### src/rtl/systolic_result_collector_pkg.sv
// rtl/systolic_result_collector_pkg.sv - shared types and width helpers for the systolic result collector
package systolic_result_collector_pkg;

   typedef enum logic [1:0] {
      ST_IDLE  = 2'd0,
      ST_WAIT  = 2'd1,
      ST_DRAIN = 2'd2,
      ST_DONE  = 2'd3
   } state_t;

   localparam int DEF_DATA_WIDTH = 32;
   localparam int DEF_MAX_DIM    = 4;

   function automatic int elem_width(input int dw);
      return 2 * dw;
   endfunction

   function automatic int row_width(input int dw, input int dim);
      return dim * 2 * dw;
   endfunction

   // Array fill, output skew and one result register.
   function automatic int settle_default(input int dim);
      return 3 * dim - 1;
   endfunction

endpackage

### src/rtl/systolic_result_collector_row_mux.sv
// rtl/systolic_result_collector_row_mux.sv - selects one captured row of the result buffer
module result_row_mux
   import systolic_result_collector_pkg::*;
#(
   parameter int DATA_WIDTH = DEF_DATA_WIDTH,
   parameter int MAX_DIM    = DEF_MAX_DIM
)(
   input  logic [MAX_DIM*MAX_DIM*2*DATA_WIDTH-1:0] buf_data,
   input  logic [$clog2(MAX_DIM)-1:0]              row,
   output logic [MAX_DIM*2*DATA_WIDTH-1:0]         data
);

   localparam int ROW_W    = $clog2(MAX_DIM);
   localparam int ROW_BITS = row_width(DATA_WIDTH, MAX_DIM);

   always_comb begin
      data = '0;
      for (int i = 0; i < MAX_DIM; i++) begin
         if (row == ROW_W'(i)) data = buf_data[i*ROW_BITS +: ROW_BITS];
      end
   end

endmodule

### src/rtl/systolic_result_collector.sv
// rtl/systolic_result_collector.sv - snapshots the systolic array result bus and drains it row by row
module systolic_result_collector
   import systolic_result_collector_pkg::*;
#(
   parameter int DATA_WIDTH = DEF_DATA_WIDTH,
   parameter int MAX_DIM    = DEF_MAX_DIM,
   parameter int SETTLE     = settle_default(MAX_DIM)
)(
   input  logic                                    clk,
   input  logic                                    reset,
   input  logic                                    start,
   input  logic [$clog2(MAX_DIM):0]                cfg_dim,
   input  logic [MAX_DIM*MAX_DIM*2*DATA_WIDTH-1:0] result,
   output logic [MAX_DIM*2*DATA_WIDTH-1:0]         out_data,
   output logic [$clog2(MAX_DIM)-1:0]              out_row,
   output logic                                    out_valid,
   output logic                                    out_last,
   input  logic                                    out_ready,
   output logic                                    busy,
   output logic                                    done,
   output logic                                    overrun
);

   localparam int ROW_W    = $clog2(MAX_DIM);
   localparam int DIM_W    = ROW_W + 1;
   localparam int ROW_BITS = row_width(DATA_WIDTH, MAX_DIM);
   localparam int CNT_W    = $clog2(SETTLE + 1);

   state_t                      state;
   logic [DIM_W-1:0]            dim_r;
   logic [CNT_W-1:0]            cnt;
   logic [MAX_DIM*ROW_BITS-1:0] buf_r;
   logic [ROW_BITS-1:0]         row_data;
   logic [ROW_W-1:0]            row_next;
   logic                        accept;

   assign accept   = out_valid & out_ready;
   assign row_next = out_row + ROW_W'(1);

   always_ff @(posedge clk) begin
      if (!reset) begin
         state     <= ST_IDLE;
         dim_r     <= '0;
         cnt       <= '0;
         buf_r     <= '0;
         out_row   <= '0;
         out_valid <= 1'b0;
         out_last  <= 1'b0;
         busy      <= 1'b0;
         done      <= 1'b0;
         overrun   <= 1'b0;
      end else begin
         done <= 1'b0;
         if (start && state != ST_IDLE) overrun <= 1'b1;
         case (state)
            ST_IDLE: begin
               if (start) begin
                  state   <= ST_WAIT;
                  busy    <= 1'b1;
                  overrun <= 1'b0;
                  cnt     <= CNT_W'(SETTLE - 1);
                  // Out-of-range sizes fall back to the full array so the row index stays bounded.
                  if (cfg_dim == '0 || cfg_dim > DIM_W'(MAX_DIM)) dim_r <= DIM_W'(MAX_DIM);
                  else                                          dim_r <= cfg_dim;
               end
            end
            ST_WAIT: begin
               if (cnt == '0) begin
                  buf_r     <= result;
                  state     <= ST_DRAIN;
                  out_valid <= 1'b1;
                  out_row   <= '0;
                  out_last  <= (dim_r == DIM_W'(1));
               end else begin
                  cnt <= cnt - CNT_W'(1);
               end
            end
            ST_DRAIN: begin
               if (accept) begin
                  if (out_last) begin
                     state     <= ST_DONE;
                     out_valid <= 1'b0;
                     out_last  <= 1'b0;
                     out_row   <= '0;
                     done      <= 1'b1;
                  end else begin
                     out_row  <= row_next;
                     out_last <= ({1'b0, row_next} == dim_r - DIM_W'(1));
                  end
               end
            end
            ST_DONE: begin
               state <= ST_IDLE;
               busy  <= 1'b0;
            end
            default: state <= ST_IDLE;
         endcase
      end
   end

   result_row_mux #(
      .DATA_WIDTH (DATA_WIDTH),
      .MAX_DIM    (MAX_DIM)
   ) u_row_mux (
      .buf_data (buf_r),
      .row      (out_row),
      .data     (row_data)
   );

   assign out_data = out_valid ? row_data : '0;

endmodule

### config.mk
export PLATFORM = ihp-sg13g2
export DESIGN_NAME = systolic_result_collector
export DESIGN_NICKNAME = d
export VERILOG_FILES = /design/src/rtl/systolic_result_collector_pkg.sv /design/src/rtl/systolic_result_collector_row_mux.sv /design/src/rtl/systolic_result_collector.sv
export SDC_FILE = /design/constraint.sdc
export NUM_CORES = 2
export LEC_CHECK = 0
export BUFFER_PORTS_ARGS = -buffer_cell sg13g2_buf_2
export CAP_MARGIN = 30
export CORE_UTILIZATION = 45
export DETAILED_ROUTE_END_ITERATION = 16
export PLACE_DENSITY = 0.72
export SLEW_MARGIN = 20
export SYNTH_ARGS = -nofsm -noshare
export SYNTH_HDL_FRONTEND = slang
export SYNTH_SLANG_ARGS = --single-unit
### constraint.sdc
create_clock -name clk -period 1.44 [get_ports clk]
set_input_delay 0.144 -clock clk [delete_from_list [all_inputs] [get_ports clk]]
set_output_delay 0.144 -clock clk [all_outputs]
set_load 0.05 [all_outputs]
==> metrics.csv <==
stage;metric;value;unit
placement;DPL Wire Length;230000;um
detailed_routing;routed vias;60700;
yosys;Yosys top cell area share;53.6;%
detailed_routing;Post-DRT Antenna Nets;0;
clock_tree;# clock sinks;1040;
placement;port bufs;1293;
timing;setup ws final;-238;ps
clock_tree;Root Buffer;buf_16;
clock_tree;CTS Buf Count;179;
timing;Final Setup Violations;261;
power;Comb power frac;12.4;%
global_routing;initial antenna violation count;3;
clock_tree;Clk Latency, worst-skew pair;430;ps
yosys;largest area contributor in the netlist;dfrbpq_1;
worst_hold_path;Worst Hold Class;input port to register;
power;P_sw;15.8;mW
setup_path;Buf/Inv on CP;5;
detailed_routing;WL final;383000;um
timing;relative slew slack;86.0;%
setup_path;worst-path cell chain;buf_16 > buf_16 > buf_16 > buf_16 > mux4_1 > and2_2 > buf_8;
global_routing;global-route wire length before repair;497000;um
floorplan;Die ar.;0.245;mm2
timing;setup TNS;-35490;ps
floorplan;DIE WIDTH;495;um
yosys;Cells after Synth;5170;
cells_and_area;fillers;7803;
global_routing;total grt overflow;0;
setup_path;slowest stage delay, CP;240;ps
yosys;Distinct cells, synth;30;
power;part of the power in registers;52.8;%
power;PnR Total Power;80.5;mW
floorplan;io pins;1294;
setup_path;cell mode on critical path;buf_16;
clock_tree;Clock Path Buffers;4;
cells_and_area;share of cells above drive strength 1;24.4;%
timing;period utilization;116;%
setup_path;Setup Crit Path Kind;register to output port;
timing;WHS;90.6;ps
placement;Post-DP Area;0.116;mm2
timing;Slew Limit Fails;0;
yosys;post-synthesis sequential area ratio;53.6;%
setup_path;Worst path top cell family by delay;buffers and inverters;
global_routing;All-Layer GR Usage;18.1;%
cells_and_area;Area Growth Syn to Fin;57.6;%
floorplan;Starting Density;45.3;%
yosys;Cell Area, Synth;0.0950;mm2
setup_path;cell type of the slowest stage on the worst timing path;mux4_1;
timing;RSZ-0062 raised after global routing;yes;
yosys;FF+latch count, synth;1040;
power;internal power;64.6;mW
global_routing;vias in the first global route;56300;
setup_path;Max Fanout on Critical Path;8;
power;Clk pwr share;34.8;%
floorplan;num rows;121;
power;Sw Share;19.7;%
global_routing;pin count of the biggest net entering global routing;17;
yosys;Synth Flop Type;dfrbpq_1;
placement;placed cells;7880;
timing;Hold Vio Cnt, Final;0;
yosys;most common cell in the netlist;nand2_1;
cells_and_area;area of the multi-input gates;0.0379;mm2
power;PwrDens;538;mW/mm2
timing;Max Fclk;596;MHz
timing;max-fanout violation count;1;
clock_tree;CTS tree;built;
power;Static Leak;5480;nW
detailed_routing;routed len/inst;41.8;um
timing;measured slew at the worst slew-check pin;351;ps
detailed_routing;drt drc;0;
placement;placer's final routability congestion estimate;0.685;
cells_and_area;Layout Cells excl Fill;9163;
floorplan;Core ar.;0.210;mm2
status;violated checks;max-fanout violations, negative setup slack;
setup_path;CP required;1300;ps
timing;Final Critical Period;1680;ps
yosys;synthesized area per cell;18.4;um2
yosys;Synth warnings;1;
status;status;finished with violations;
yosys;synth cell count leaders;nand2_1, dfrbpq_1, a21oi_1;
cells_and_area;fin nets;10200;
floorplan;Chip Height;495;um
clock_tree;H-tree levels;5;
setup_path;Arr. time, crit path;1530;ps
run;max-cap violation count;0;
detailed_routing;Vias/cell;6.63;
power;peak supply drop;22800;uV
detailed_routing;TritonRoute pass-1 iters;5;
detailed_routing;Iteration-0 DRC Markers;7400;
timing;clk_skew;27.8;ps
clock_tree;clk slew on worst S/H paths;30;ps
yosys;largest cells by area after synthesis;dfrbpq_1, nand2_1, mux4_1;
setup_path;Startpoint Class;register;
cells_and_area;sequential cell area;0.0510;mm2
cells_and_area;post-route cell area;0.150;mm2
setup_path;Worst Setup End Kind;output port;
floorplan;tap cells;0;
worst reg2reg max path, stage by stage (launching register included):
cell and delay, ps:
dfrbpq_2 190, nor4_2 140, and2_2 160, buf_8 110, buf_2 160, buf_2 170
buf_1 150, nand2_1 100, a21oi_1 160
cell usage in the layout (no fill, tap or decap), types with 12 or more instances in the layout:
cell / count
nand2_1: 1966
buf_8: 346
a21oi_1: 965
buf_16: 279
nand2_2: 88
dlygate4sd3_1: 1030
buf_1: 460
mux4_1: 256
tiehi: 1040
buf_4: 94
buf_2: 1204
and2_2: 152
o21ai_1: 12
a21oi_2: 69
and2_1: 106
dfrbpq_1: 1036
cell type report:
| cell class | count | area share [%] |
|---|---|---|
| multi-input cells | 3657 | 25.3 |
| tie cells | 1040 | 5.04 |
| inverters | 9 | 0.0339 |
| repair buffers | 3232 | 30.1 |
| clock buffers | 181 | 5.48 |
| flip-flops and latches | 1040 | 34.0 |
| diodes | 4 | 0.0145 |
registers in the layout, indices dropped and copies added, names as in the netlist, 2 cells and up:
name	count
state	2
buf_r	1024
out_row	2
cnt	4
dim_r	3
routing by layer:
layer / vias to the layer above / global-route usage, % / routed length [um]
Metal4: 281 / 5.46 / 65200
Metal5: - / 0.156 / 2680
Metal2: 29100 / 45.2 / 177000
Metal3: 5968 / 24.1 / 138000
Metal1: 25400 / - / -
power groups by stage:
stage | combinational (mW) | clock [mW] | sequential [mW]
floorplan | 4.56 | 0 | 42.3
global placement | 6.64 | 0 | 42.6
detailed placement | 6.79 | 0 | 42.6
CTS | 8.75 | 27.5 | 42.3
global route | 10.5 | 28.9 | 42.5
finish | 10.0 | 28.0 | 42.5
repair_timing:
action / in CTS / in global routing
setup endpoints to repair: 311 / 693
gates resized for setup: 616 / 529
setup buffers: 18 / 68
cloned: 0 / 0
endpoints found under the hold margin: 1032 / 0
hold buffers: 1030 / 0
pin swaps: 53 / 60
cell families (layout without fill, tap and decap cells):
kind of cell,Yosys count,after routing,share of synthesized area (%)
compound gates,1049,1049,10.3
xor+xnor,1,1,0.0153
buf+inv,472,3422,7.04
flops,1040,1040,53.6
mux,256,256,10.3
other cells,1,1044,0.00764
simple gates,2351,2351,18.7
metrics by stage:
| stage | utilization [%] | setup slack (ps) |
|---|---|---|
| floorplan | - | 52.8 |
| global placement | 55.1 | 66.3 |
| detailed placement | 55.2 | -303 |
| CTS | 69.3 | -288 |
| global route | 71.3 | -382 |
| finish | 71.3 | -238 |
final timing paths:
path | cells past startpoint | endpoint | start | slack [ps]
worst max register to register | 8 | buf_r[557] | cnt[3] | -40
worst max-delay path | 7 | out_data[52] | out_row[0] | -240
worst min register to register | 2 | buf_r[991] | buf_r[991] | 290
worst min-delay path | 5 | state[0] | start | 90
(Power assumes the default switching activity.)
